**src/rtl/cpu_pkg.sv**
```systemverilog
// Shared widths, opcode encoding and instruction layout for the decode path.
// The instr_t field order fixes the bit positions: [23:20] opcode, [19:16] rd, [15:12] rs1, [11:8] rs2, [7:0] imm.
package cpu_pkg;

  localparam int INSTR_W  = 24;
  localparam int DATA_W   = 8;
  localparam int REG_AW   = 4;
  localparam int PC_W     = 8;
  localparam int OPC_W    = 4;
  localparam int NUM_REGS = 1 << REG_AW;

  typedef enum logic [OPC_W-1:0] {
    OP_NOP  = 4'd0,
    OP_ADD  = 4'd1,
    OP_SUB  = 4'd2,
    OP_AND  = 4'd3,
    OP_OR   = 4'd4,
    OP_ADDI = 4'd5,
    OP_LD   = 4'd6,
    OP_ST   = 4'd7,
    OP_BEQ  = 4'd8,
    OP_JMP  = 4'd9
  } opcode_e;

  // The opcode is kept as raw bits so that illegal encodings 10-15 survive into decode.
  typedef struct packed {
    logic [OPC_W-1:0]  opcode;
    logic [REG_AW-1:0] rd;
    logic [REG_AW-1:0] rs1;
    logic [REG_AW-1:0] rs2;
    logic [DATA_W-1:0] imm;
  } instr_t;

  // Opcodes whose rs2 field names a real source register.
  function automatic logic reads_rs2(input logic [OPC_W-1:0] op);
    case (op)
      OP_ADD, OP_SUB, OP_AND, OP_OR, OP_ST, OP_BEQ: reads_rs2 = 1'b1;
      default:                                      reads_rs2 = 1'b0;
    endcase
  endfunction

endpackage

```
**src/rtl/reg_file.sv**
```systemverilog
// 16 x 8 register file: two asynchronous read ports, one synchronous write port.
// R0 is hardwired to zero; a same-cycle write is forwarded to matching reads.
module reg_file
  import cpu_pkg::*;
(
  input  logic              clk,
  input  logic              reset,
  input  logic [REG_AW-1:0] ra1,
  input  logic [REG_AW-1:0] ra2,
  output logic [DATA_W-1:0] rd1,
  output logic [DATA_W-1:0] rd2,
  input  logic              we,
  input  logic [REG_AW-1:0] wa,
  input  logic [DATA_W-1:0] wd
);

  logic [DATA_W-1:0] regs [NUM_REGS];

  always_ff @(posedge clk) begin
    if (reset) begin
      for (int i = 0; i < NUM_REGS; i++) regs[i] <= '0;
    end else if (we && (wa != '0)) begin
      regs[wa] <= wd;
    end
  end

  always_comb begin
    rd1 = regs[ra1];
    if (ra1 == '0)            rd1 = '0;
    else if (we && wa == ra1) rd1 = wd;
  end

  always_comb begin
    rd2 = regs[ra2];
    if (ra2 == '0)            rd2 = '0;
    else if (we && wa == ra2) rd2 = wd;
  end

endmodule

```
**src/rtl/decode_stage.sv**
```systemverilog
// Decode stage: IF/ID pipeline register, instruction decode, register-file read
// and a one-deep load-use hazard tracker that inserts a single bubble.
module decode_stage
  import cpu_pkg::*;
(
  input  logic               CLK,
  input  logic               reset,
  input  logic [INSTR_W-1:0] Instr,
  input  logic [PC_W-1:0]    x_pc,
  input  logic               if_valid,
  input  logic               flush,
  input  logic               wb_en,
  input  logic [REG_AW-1:0]  wb_addr,
  input  logic [DATA_W-1:0]  wb_data,
  output logic               stall,
  output logic               id_valid,
  output logic [PC_W-1:0]    id_pc,
  output logic [OPC_W-1:0]   opcode,
  output logic [REG_AW-1:0]  rd,
  output logic [DATA_W-1:0]  imm,
  output logic [DATA_W-1:0]  rs1_data,
  output logic [DATA_W-1:0]  rs2_data,
  output logic               reg_write,
  output logic               mem_read,
  output logic               mem_write,
  output logic               branch,
  output logic               jump,
  output logic               illegal
);

  // Handshake: if_valid qualifies Instr/x_pc; id_valid qualifies every decoded
  // output for EX, which always accepts. The only back-pressure is stall, which
  // tells IF to hold its PC and instruction for one cycle.
  logic              id_v;
  instr_t            id_instr;
  logic [PC_W-1:0]   id_pc_q;
  logic              ld_pending;
  logic [REG_AW-1:0] ld_rd;
  logic              ld_hit;

  always_ff @(posedge CLK) begin
    if (reset) begin
      id_v     <= 1'b0;
      id_instr <= '0;
      id_pc_q  <= '0;
    end else if (flush) begin
      id_v <= 1'b0;
    end else if (!stall) begin
      id_v     <= if_valid;
      id_instr <= instr_t'(Instr);
      id_pc_q  <= x_pc;
    end
  end

  // A load issued last cycle whose destination feeds the instruction now in ID.
  always_comb begin
    ld_hit = ld_pending && id_v && (ld_rd != '0) &&
             ((ld_rd == id_instr.rs1) ||
              (reads_rs2(id_instr.opcode) && (ld_rd == id_instr.rs2)));
    stall    = ld_hit && !flush && !reset;
    id_valid = id_v && !stall && !flush && !reset;
  end

  // The bubble issued during a stall is not a load, so the stall self-clears.
  always_ff @(posedge CLK) begin
    if (reset) begin
      ld_pending <= 1'b0;
      ld_rd      <= '0;
    end else begin
      ld_pending <= id_valid && mem_read;
      ld_rd      <= id_instr.rd;
    end
  end

  always_comb begin
    id_pc  = id_pc_q;
    opcode = id_instr.opcode;
    rd     = id_instr.rd;
    imm    = id_instr.imm;
  end

  always_comb begin
    reg_write = 1'b0;
    mem_read  = 1'b0;
    mem_write = 1'b0;
    branch    = 1'b0;
    jump      = 1'b0;
    illegal   = 1'b0;
    if (id_valid) begin
      case (id_instr.opcode)
        OP_NOP:                              ;
        OP_ADD, OP_SUB, OP_AND, OP_OR,
        OP_ADDI:                             reg_write = 1'b1;
        OP_LD: begin
          reg_write = 1'b1;
          mem_read  = 1'b1;
        end
        OP_ST:                               mem_write = 1'b1;
        OP_BEQ:                              branch    = 1'b1;
        OP_JMP:                              jump      = 1'b1;
        default:                             illegal   = 1'b1;
      endcase
    end
  end

  reg_file u_reg_file (
    .clk   (CLK),
    .reset (reset),
    .ra1   (id_instr.rs1),
    .ra2   (id_instr.rs2),
    .rd1   (rs1_data),
    .rd2   (rs2_data),
    .we    (wb_en),
    .wa    (wb_addr),
    .wd    (wb_data)
  );

endmodule

```
**config.mk**
```make
export PLATFORM = ihp-sg13g2
export DESIGN_NAME = decode_stage
export DESIGN_NICKNAME = d
export VERILOG_FILES = /design/src/rtl/cpu_pkg.sv /design/src/rtl/reg_file.sv /design/src/rtl/decode_stage.sv
export SDC_FILE = /design/constraint.sdc
export NUM_CORES = 1
export LEC_CHECK = 0
export BUFFER_PORTS_ARGS = -buffer_cell sg13g2_buf_2
export CORE_ASPECT_RATIO = 0.75
export CORE_MARGIN = 30
export CORE_UTILIZATION = 55
export CTS_BUF_LIST = sg13g2_buf_8
export CTS_CLUSTER_SIZE = 8
export DETAILED_ROUTE_END_ITERATION = 8
export GPL_TIMING_DRIVEN = 0
export PLACE_DENSITY_LB_ADDON = 0.3
export SLEW_MARGIN = 30
export SYNTH_ARGS = -nofsm -noshare
export SYNTH_HDL_FRONTEND = slang
export SYNTH_HIERARCHICAL = 1
export SYNTH_SLANG_ARGS = --single-unit
```
**constraint.sdc**
```tcl
create_clock -name CLK -period 1.7 [get_ports CLK]
set_input_delay 0.17 -clock CLK [delete_from_list [all_inputs] [get_ports CLK]]
set_output_delay 0.17 -clock CLK [all_outputs]
set_load 0.03 [all_outputs]
```
==> flow_metrics.env, run 1 <==
export IMPL_vias_per_cell=6.30
export IMPL_ys_warn_count=4
export IMPL_rsz0062_at_grt="yes"
export IMPL_power_total_mw=9.75
export IMPL_hold_violations=0
export IMPL_ys_types=36
export IMPL_crit_arrival_ns=1.63
export IMPL_die_h_microns=216
export IMPL_outcome="finished, violations left"
export IMPL_vdd_drop_max_mv=5.22
export IMPL_max_stage_delay_ns=0.20
export IMPL_regToRegSetupSlack_ns=0.12
export IMPL_mostFrequentLayoutCell="tiehi"
export IMPL_grt_usage=0.105
export IMPL_dr_pass1_iters=5
export IMPL_synth_compound_area_frac=0.0633
export IMPL_ioPinCount=97
export IMPL_violations="max-fanout violations, negative setup slack"
export IMPL_instances_no_fill=1359
export IMPL_yosysSeqAreaShare=0.436
export IMPL_cp_slowest_cell="a221oi_1"
export IMPL_hold_class="input pin to flop"
export IMPL_cpLargestDelayFamily="buffers and inverters"
export IMPL_dp_cells=1249
export IMPL_grt_max_degree=17
export IMPL_cts_hold_buffers_added=0
export IMPL_finClkSkew_ns=0.00802
export IMPL_muxShareOfSynthArea=0.230
export IMPL_synth_ff_type="dfrbpq_1"
export IMPL_power_density_mw_per_mm2=417
export IMPL_reg2reg_to="imm[6]"
export IMPL_layout_nets=1408
export IMPL_dpl_worst_slack_ns=-0.659
export IMPL_ys_ff_latch=158
export IMPL_critical_path_class="flop to output port"
export IMPL_clkPwrFrac=0.338
export IMPL_max_freq_ghz=0.555
export IMPL_synth_xor_area_share=0.0123
export IMPL_overflow=0
export IMPL_n_fill_cell=1334
export IMPL_relSlewSlack=0.862
export IMPL_drc=0
export IMPL_antenna_found_initial=0
export IMPL_cts_path_max_buffers=3
export IMPL_critPathBufInv=5
export IMPL_numCtsBuffers=49
export IMPL_clkLatencyLatePin_ns=0.31
export IMPL_power_switching_mw=1.80
export IMPL_post_route_min_period_ns=1.80
export IMPL_p_int_mw=7.95
export IMPL_critPathCapture="rs1_data[7]"
export IMPL_cts_clk_slew_worst_paths_ns=0.03
export IMPL_tightest_slew_ns=0.345
export IMPL_wirelength_microns=47500
export IMPL_diodes=0
export IMPL_r2r_start="id_instr[8]"
export IMPL_combPwrFrac=0.130
export IMPL_maxCapViolations=0
export IMPL_synth_comb_area_leader="multiplexers"
export IMPL_ant_nets=0
export IMPL_leakage_nw=748
export IMPL_drive_above_1_share=0.218
export IMPL_whs_ns=0.0315
export IMPL_maxSlewViolCount=0
export IMPL_post_drt_wl_per_cell_microns=35.0
export IMPL_gp_congestion=0.530
export IMPL_cts_root_buf="buf_8"
export IMPL_design_core_area_sq_mm=0.0321
export IMPL_synth_simple_area_share=0.186
export IMPL_dp_hpwl_microns=33900
export IMPL_path_common_cell="buf_16"
export IMPL_syn_area_sq_mm=0.0178
export IMPL_drv_fanout=1
export IMPL_port_buffers=84
export IMPL_syn_to_final_growth_pct=31.6
export IMPL_start_util=0.554
export IMPL_startpoint="id_instr[13]"
export IMPL_cts_max_level=5
export IMPL_seq_power_share=0.532
export IMPL_critPathRequiredTime_ns=1.53
export IMPL_die_area_sq_mm=0.0577
export IMPL_crit_cells=10
export IMPL_fin_crit_sh=1.06
export IMPL_clock_sinks=158
export IMPL_cts_tree="built"
export IMPL_final_cell_mix="158 x tiehi, 151 x dfrbpq_1, 142 x nor2b_1, 124 x buf_1, 121 x mux2_1"
export IMPL_grt_pass1_vias=8480
export IMPL_setup_slack_ns=-0.103
export IMPL_dr_first_iter_drc_count=730
export IMPL_path_cells="buf_8 -> buf_16 -> buf_16 -> buf_16 -> mux2_1 -> a221oi_1 -> nor2_1 -> a221oi_1 -> nor3_2 -> buf_8"
export IMPL_vias=8563
export IMPL_netSwitchingFraction=0.185
export IMPL_netlist_instances=948
export IMPL_grt_pass1_wl_microns=67400
export IMPL_cp_start_kind="flop"
export IMPL_taps=0
export IMPL_endpoint_kind="output port"
export IMPL_rows=41
export IMPL_cp_max_fo=7
export IMPL_synth_avg_cell_area_sq_um=18.7
export IMPL_setup_viol=14
export IMPL_reg2reg_depth=10
export IMPL_die_w_microns=268
==> layout make-up <==
cell class	instances	area, sq um	area share
multi-input combinational	668	8940	0.382
sequential	158	7750	0.331
timing repair buffer	209	2710	0.116
buffer	108	1650	0.0703
clock buffer	49	1160	0.0494
tie	158	1150	0.0490
inverter	7	38.1	0.00163
clock inverter	2	10.9	0.000465
==> per-layer routing <==
metal   vias up  track usage  wire, microns
Metal3      476        0.168          20500
Metal5        -      0.00159            303
Metal2     3957        0.255          23500
Metal4       13      0.00733           3180
Metal1     4117            -              -
==> registers in the layout, summed over array words and instances, names as in the netlist <==
signal           cells
ld_rd                4
id_pc                8
id_v                 1
opcode               4
u_reg_file/regs    120
imm                  8
rd                   4
id_instr             8
ld_pending           1
==> synthesized netlist by cell type, types with 2 or more instances <==
master,count,area (sq um)
a21o_1,8,102
a21oi_2,2,29.0
a221oi_1,23,334
a22oi_1,4,43.4
and2_1,8,72.6
buf_1,57,414
buf_16,4,181
buf_2,34,308
buf_4,8,116
buf_8,10,236
dfrbpq_1,158,7740
inv_1,7,38.1
mux2_1,126,2290
mux2_2,2,39.9
mux4_1,46,1750
nand2_1,67,486
nand2b_1,72,653
nand3_1,3,27.2
nand4_1,2,21.8
nor2_1,32,232
nor2b_1,144,1310
nor2b_2,2,25.4
nor3_1,23,209
nor3_2,2,32.7
nor4_1,6,65.3
nor4_2,3,65.3
o21ai_1,67,608
or2_1,6,54.4
tiehi,2,14.5
xnor2_1,8,116
xor2_1,7,102
==> power by group through the flow <==
stage / sequential [mW] / combinational, mW / clock (mW)
6_report: 5.19 / 1.27 / 3.29
3_5_place_dp: 5.22 / 0.966 / 0
5_1_grt: 5.19 / 1.33 / 3.47
3_3_place_gp: 5.22 / 0.909 / 0
2_1_floorplan: 5.22 / 0.684 / 0
4_1_cts: 5.19 / 1.16 / 3.28
==> stage by stage <==
stage	area [sq um]	TNS (ns)	utilization
final	23400	-0.549	0.730
after global routing	23400	-1.84	0.730
after CTS	22800	-0.189	0.711
after detailed placement	20100	-8.18	0.627
after global placement	19700	0	0.613
after floorplan	18900	0	-
==> how the worst min path moves through the flow <==
| stage | from | endpoint | depth (start not counted) |
|---|---|---|---|
| floorplan | rd[0] | ld_rd[0] | 1 |
| global placement | rd[2] | ld_rd[2] | 1 |
| detailed placement | rd[2] | ld_rd[2] | 1 |
| CTS | if_valid | id_v | 3 |
| global route | if_valid | id_v | 3 |
| finish | if_valid | id_v | 3 |
==> kinds of logic (layout without fill, tap and decap cells) <==
group,after synthesis,after routing
buf+inv,120,375
mux,174,174
simple gates,374,374
xor+xnor,15,15
other cells,2,158
flops,158,158
compound gates,105,105
==> worst min-delay path: stages <==
cell,delay (ns)
buf_2,0.06
inv_1,0.03
a21oi_1,0.05
==> timing repair <==
action | in CTS | in global routing
pin swaps | 34 | 44
setup buffers | 36 | 28
resized for setup | 151 | 50
endpoints found under the setup margin | 16 | 30
Power figures use the tool's default switching activity.
==> run 2: changes to the inputs <==
--- a/config.mk
+++ b/config.mk
@@ -14,6 +14,7 @@
 export DETAILED_ROUTE_END_ITERATION = 8
 export GPL_TIMING_DRIVEN = 0
 export PLACE_DENSITY_LB_ADDON = 0.3
+export REMOVE_ABC_BUFFERS = 1
 export SLEW_MARGIN = 30
 export SYNTH_ARGS = -nofsm -noshare
 export SYNTH_HDL_FRONTEND = slang
==> flow_metrics.env, run 2 (synthesis gave the netlist of run 1 again) <==
export IMPL_outcome="finished, violations left"
export IMPL_violations="max-fanout violations, negative setup slack"
export IMPL_clkLatencyLatePin_ns=0.32
export IMPL_largest_reg_flops=120
export IMPL_endpoint_kind="output port"
export IMPL_whs_path_depth=3
export IMPL_die_w_microns=268
export IMPL_maxSlewViolCount=0
export IMPL_grt_pass1_wl_microns=61400
export IMPL_setup_viol=19
export IMPL_cp_start_kind="flop"
export IMPL_min_from="wb_data[6]"
export IMPL_start_util=0.554
export IMPL_drc=0
export IMPL_wl_metal2_microns=22900
export IMPL_top_register="u_reg_file/regs"
export IMPL_relSlewSlack=0.679
export IMPL_maxCapViolations=0
export IMPL_max_freq_ghz=0.564
export IMPL_whs_ns=0.0580
export IMPL_ant_nets=0
export IMPL_hold_class="input pin to flop"
export IMPL_clock_sinks=158
export IMPL_route_metal4_wl_microns=2430
export IMPL_rsz0062_at_grt="yes"
export IMPL_dr_first_iter_drc_count=535
export IMPL_port_buffers=96
export IMPL_die_area_sq_mm=0.0577
export IMPL_dr_pass1_iters=5
export IMPL_tightest_slew_ns=0.804
export IMPL_drive_above_1_share=0.200
export IMPL_vias_per_cell=6.16
export IMPL_grt_max_degree=17
export IMPL_min_to="u_reg_file/regs[1][6]"
export IMPL_hold_violations=0
export IMPL_finClkSkew_ns=0.00676
export IMPL_grt_pass1_vias=8128
export IMPL_syn_to_final_growth_pct=25.6
export IMPL_rows=41
export IMPL_vdd_drop_max_mv=4.17
export IMPL_wirelength_microns=43200
export IMPL_regToRegSetupSlack_ns=0.10
export IMPL_post_route_min_period_ns=1.77
export IMPL_wl_metal3_microns=17800
export IMPL_power_density_mw_per_mm2=430
export IMPL_diodes=0
export IMPL_cts_path_max_buffers=3
export IMPL_mostFrequentLayoutCell="tiehi"
export IMPL_crit_arrival_ns=1.60
export IMPL_drv_fanout=1
export IMPL_cts_tree="built"
export IMPL_setup_slack_ns=-0.0741
export IMPL_n_fill_cell=1416
export IMPL_cts_max_level=5
export IMPL_overflow=0
export IMPL_critPathRequiredTime_ns=1.53
export IMPL_cts_clk_slew_worst_paths_ns=0.03
export IMPL_ioPinCount=97
export IMPL_design_core_area_sq_mm=0.0321
export IMPL_reg2reg_depth=10
export IMPL_dp_hpwl_microns=30200
export IMPL_die_h_microns=216
export IMPL_layout_nets=1362
export IMPL_critical_path_class="flop to output port"
export IMPL_cp_max_fo=8
export IMPL_numCtsBuffers=49
export IMPL_leakage_nw=780
export IMPL_top_layer="Metal5"
export IMPL_antenna_found_initial=0
export IMPL_reg2reg_to="id_instr[9]"
export IMPL_r2r_start="id_instr[14]"
export IMPL_cts_root_buf="buf_8"
export IMPL_gp_congestion=0.470
export IMPL_power_total_mw=9.60
export IMPL_post_drt_wl_per_cell_microns=32.9
export IMPL_final_cell_mix="158 x tiehi, 151 x dfrbpq_1, 142 x nor2b_1, 123 x mux2_1, 110 x buf_1"
export IMPL_fin_crit_sh=1.04
export IMPL_grt_usage=0.0943
export IMPL_taps=0
export IMPL_vias=8082
-- run 2: cell types whose count changed in the layout (fill, tap and decap cells not counted), moves of 2 or more --
cell / change
buf_1: -14
buf_16: -19
buf_2: -14
buf_4: -2
buf_8: +2
mux2_1: +2
mux2_2: -2
nor2_1: +2
nor2_2: -2
-- run 2: power by group --
group          switching [mW]  internal [mW]
registers              0.0470           5.14
logic                   0.532          0.600
clock network            1.17           2.11
total                    1.75           7.85
-- run 2: what timing repair did --
item                                    4_1_cts  5_1_grt
endpoints found under the setup margin       73       37
setup buffers                                56       18
pin swaps                                    32       16
hold endpoints to repair                      0        1
resized for setup                           138       51
hold buffers                                  0        1
-- run 2: layout make-up --
type | count | area, sq um | share of cell area
Multi-Input combinational cell | 668 | 8920 | 0.399
Sequential cell | 158 | 7750 | 0.347
Timing Repair Buffer | 271 | 3300 | 0.148
Tie cell | 158 | 1150 | 0.0514
Inverter | 7 | 43.5 | 0.00195
Clock inverter | 2 | 10.9 | 0.000488
Clock buffer | 49 | 1160 | 0.0518
-- run 2: stage by stage --
stage | worst slack (ns) | area [sq um] | TNS [ns] | std cells | utilization
after floorplan | -0.519 | 17600 | -20.01 | 991 | -
after global placement | -1.27 | 18500 | -155.19 | 1087 | 0.578
after detailed placement | -0.935 | 19300 | -38.86 | 1197 | 0.603
after CTS | -0.0601 | 21800 | -0.302 | 1296 | 0.679
after global routing | -0.202 | 22300 | -3.56 | 1313 | 0.696
final | -0.0741 | 22300 | -0.720 | 1313 | 0.696
-- run 2: critical path, stage by stage (launching register included) --
cell	delay, ns
dfrbpq_2	0.20
buf_8	0.10
buf_8	0.09
nand2_1	0.07
nor2b_2	0.18
o21ai_1	0.09
buf_4	0.11
nor4_1	0.19
a21o_1	0.12
buf_4	0.12
-- run 2: layer usage --
layer	vias to the layer above	track usage
Metal3	333	0.145
Metal5	-	0
Metal1	4011	-
Metal2	3730	0.239
Metal4	8	0.00458
-- run 2: worst max path at each step --
stage | start | depth (start not counted) | endpoint
finish | id_instr[8] | 9 | rs2_data[1]
global route | id_instr[14] | 10 | reg_write
CTS | id_instr[14] | 8 | rs1_data[5]
detailed placement | id_instr[10] | 9 | rs2_data[3]
global placement | id_instr[8] | 5 | id_instr[10]
floorplan | id_instr[12] | 5 | id_instr[10]
==> run 3: changes to the inputs <==
--- a/config.mk
+++ b/config.mk
@@ -5,10 +5,11 @@
 export SDC_FILE = /design/constraint.sdc
 export NUM_CORES = 1
 export LEC_CHECK = 0
+export ABC_AREA = 1
 export BUFFER_PORTS_ARGS = -buffer_cell sg13g2_buf_2
 export CORE_ASPECT_RATIO = 0.75
 export CORE_MARGIN = 30
-export CORE_UTILIZATION = 55
+export CORE_UTILIZATION = 45
 export CTS_BUF_LIST = sg13g2_buf_8
 export CTS_CLUSTER_SIZE = 8
 export DETAILED_ROUTE_END_ITERATION = 8
@@ -18,5 +19,4 @@
 export SLEW_MARGIN = 30
 export SYNTH_ARGS = -nofsm -noshare
 export SYNTH_HDL_FRONTEND = slang
-export SYNTH_HIERARCHICAL = 1
 export SYNTH_SLANG_ARGS = --single-unit
==> flow_metrics.env, run 3 <==
export IMPL_r2r_start="opcode[3]"
export IMPL_post_drt_wl_per_cell_microns=29.5
export IMPL_setup_viol=5
export IMPL_synth_ff_type="dfrbpq_1"
export IMPL_ys_ff_latch=166
export IMPL_vdd_drop_max_mv=7.79
export IMPL_dpl_worst_slack_ns=-1.43
export IMPL_largest_reg_flops=120
export IMPL_synth_commonest_cells="227 x o21ai_1, 205 x nand2_1, 166 x dfrbpq_1, 157 x a21oi_1, 114 x nand3_1"
export IMPL_violations="max-fanout violations, negative setup slack"
export IMPL_dr_first_iter_drc_count=894
export IMPL_tightest_slew_ns=0.646
export IMPL_power_total_mw=10.1
export IMPL_maxCapViolations=0
export IMPL_yosysSeqAreaShare=0.458
export IMPL_ys_warn_count=1
export IMPL_die_w_microns=289
export IMPL_clkLatencyLatePin_ns=0.31
export IMPL_vias_per_cell=6.07
export IMPL_drv_fanout=1
export IMPL_taps=0
export IMPL_synth_top_area_cell="dfrbpq_1"
export IMPL_wirelength_microns=48400
export IMPL_yosys_top_cells_area="dfrbpq_1 46%, o21ai_1 12%, nand2_1 8.4%, a21oi_1 8.0%, nand3_1 5.8%"
export IMPL_hold_violations=0
export IMPL_grt_pass1_vias=9754
export IMPL_vias=9954
export IMPL_cts_clk_slew_worst_paths_ns=0.03
export IMPL_syn_to_final_growth_pct=29.7
export IMPL_cts_max_level=5
export IMPL_relSlewSlack=0.742
export IMPL_fin_crit_sh=1.02
export IMPL_setup_slack_ns=-0.0370
export IMPL_hold_class="input pin to flop"
export IMPL_cp_start_kind="flop"
export IMPL_cts_root_buf="buf_8"
export IMPL_ioPinCount=97
export IMPL_final_util=0.591
export IMPL_drive_above_1_share=0.248
export IMPL_design_core_area_sq_mm=0.0389
export IMPL_antenna_found_initial=0
export IMPL_cp_max_fo=8
export IMPL_mostFrequentLayoutCell="o21ai_1"
export IMPL_grt_max_degree=17
export IMPL_dp_cells=1545
export IMPL_post_route_min_period_ns=1.74
export IMPL_ys_types=29
export IMPL_layout_nets=1684
export IMPL_final_cell_mix="227 x o21ai_1, 195 x nand2_1, 166 x tiehi, 150 x dfrbpq_1, 129 x a21oi_1"
export IMPL_drc=0
export IMPL_finClkSkew_ns=0.00697
export IMPL_maxSlewViolCount=0
export IMPL_numCtsBuffers=49
export IMPL_diodes=0
export IMPL_dr_pass1_iters=5
export IMPL_die_area_sq_mm=0.0672
export IMPL_die_h_microns=232
export IMPL_grt_usage=0.0914
export IMPL_clock_sinks=166
export IMPL_cts_tree="built"
export IMPL_rsz0062_at_grt="yes"
export IMPL_synth_top_area_share=0.458
export IMPL_min_from="reset"
export IMPL_start_util=0.456
export IMPL_ant_nets=0
export IMPL_max_freq_ghz=0.576
export IMPL_synth_avg_cell_area_sq_um=14.0
export IMPL_dp_hpwl_microns=36100
export IMPL_rows=45
export IMPL_crit_arrival_ns=1.57
export IMPL_syn_area_sq_mm=0.0178
export IMPL_critical_path_class="flop to output port"
export IMPL_instances_no_fill=1639
export IMPL_power_density_mw_per_mm2=441
export IMPL_critPathRequiredTime_ns=1.53
export IMPL_endpoint_kind="output port"
export IMPL_grt_pass1_wl_microns=70200
export IMPL_leakage_nw=1160
export IMPL_gp_congestion=0.486
export IMPL_netlist_instances=1267
export IMPL_cts_path_max_buffers=3
export IMPL_outcome="finished, violations left"
export IMPL_synth_most_common_cell="o21ai_1"
export IMPL_overflow=0
export IMPL_n_fill_cell=2065
export IMPL_port_buffers=96
export IMPL_top_register="u_reg_file.regs"
## run 3: final cells by class
cell class / count / area [sq um] / area share
Clock buffer: 49 / 1160 / 0.0502
Timing Repair Buffer: 251 / 3470 / 0.151
Tie cell: 166 / 1200 / 0.0523
Sequential cell: 166 / 8160 / 0.354
Multi-Input combinational cell: 878 / 8260 / 0.358
Inverter: 123 / 753 / 0.0327
Clock inverter: 6 / 32.7 / 0.00142
## run 3: final timing paths
path | end | slack, ns | cells past startpoint
worst max-delay path | rs2_data[5] | -0.04 | 11
worst min-delay path | ld_rd[2] | 0.05 | 2
worst max register to register | ld_pending | 0.07 | 20
worst min register to register | u_reg_file.regs[3][3] | 0.29 | 2
## run 3: through the flow
step	hold slack [ns]	setup TNS (ns)	area, sq um
finish	0.0463	-0.113	23000
global route	0.0123	-1.47	23000
CTS	0.00370	-0.214	22200
detailed placement	0.281	-186.35	19800
global placement	0.278	-103.41	18900
floorplan	0.226	-3.69	18000
## run 3: repair_timing
item,CTS,global route
endpoints found under the hold margin,0,1
setup buffers,22,28
endpoints found under the setup margin,186,24
pin swaps,44,66
gates resized for setup,200,91
hold buffers,0,1
## run 3: metal layers
metal   routed length [microns]  track usage  vias to the layer above
Metal4                     3520      0.00949                       30
Metal2                    23400        0.212                     4555
Metal1                        -            -                     4884
Metal5                      268            0                        -
Metal3                    21200        0.151                      485
## run 3: worst max-delay path: stages, from the launching register on
cell and delay [ns]:
dfrbpq_2 0.25, inv_4 0.06, buf_4 0.08, buf_8 0.08
buf_16 0.08, buf_16 0.07, a21oi_1 0.08, o21ai_1 0.08
nand3_1 0.05, nand3_1 0.13, a21oi_1 0.13, buf_2 0.14
## run 3: power breakdown
part,internal (mW),switching [mW]
Combinational,0.556,0.776
Sequential,5.42,0.0564
Clock,2.12,1.22
Total,8.09,2.05
## run 3: cells by family (layout without fill, tap and decap cells)
group | count (synthesis) | after routing | synth area share
buf+inv | 222 | 429 | 0.0913
compound gates | 396 | 396 | 0.206
flops | 166 | 166 | 0.458
other cells | 1 | 166 | 0.000409
simple gates | 469 | 469 | 0.234
xor+xnor | 13 | 13 | 0.0106
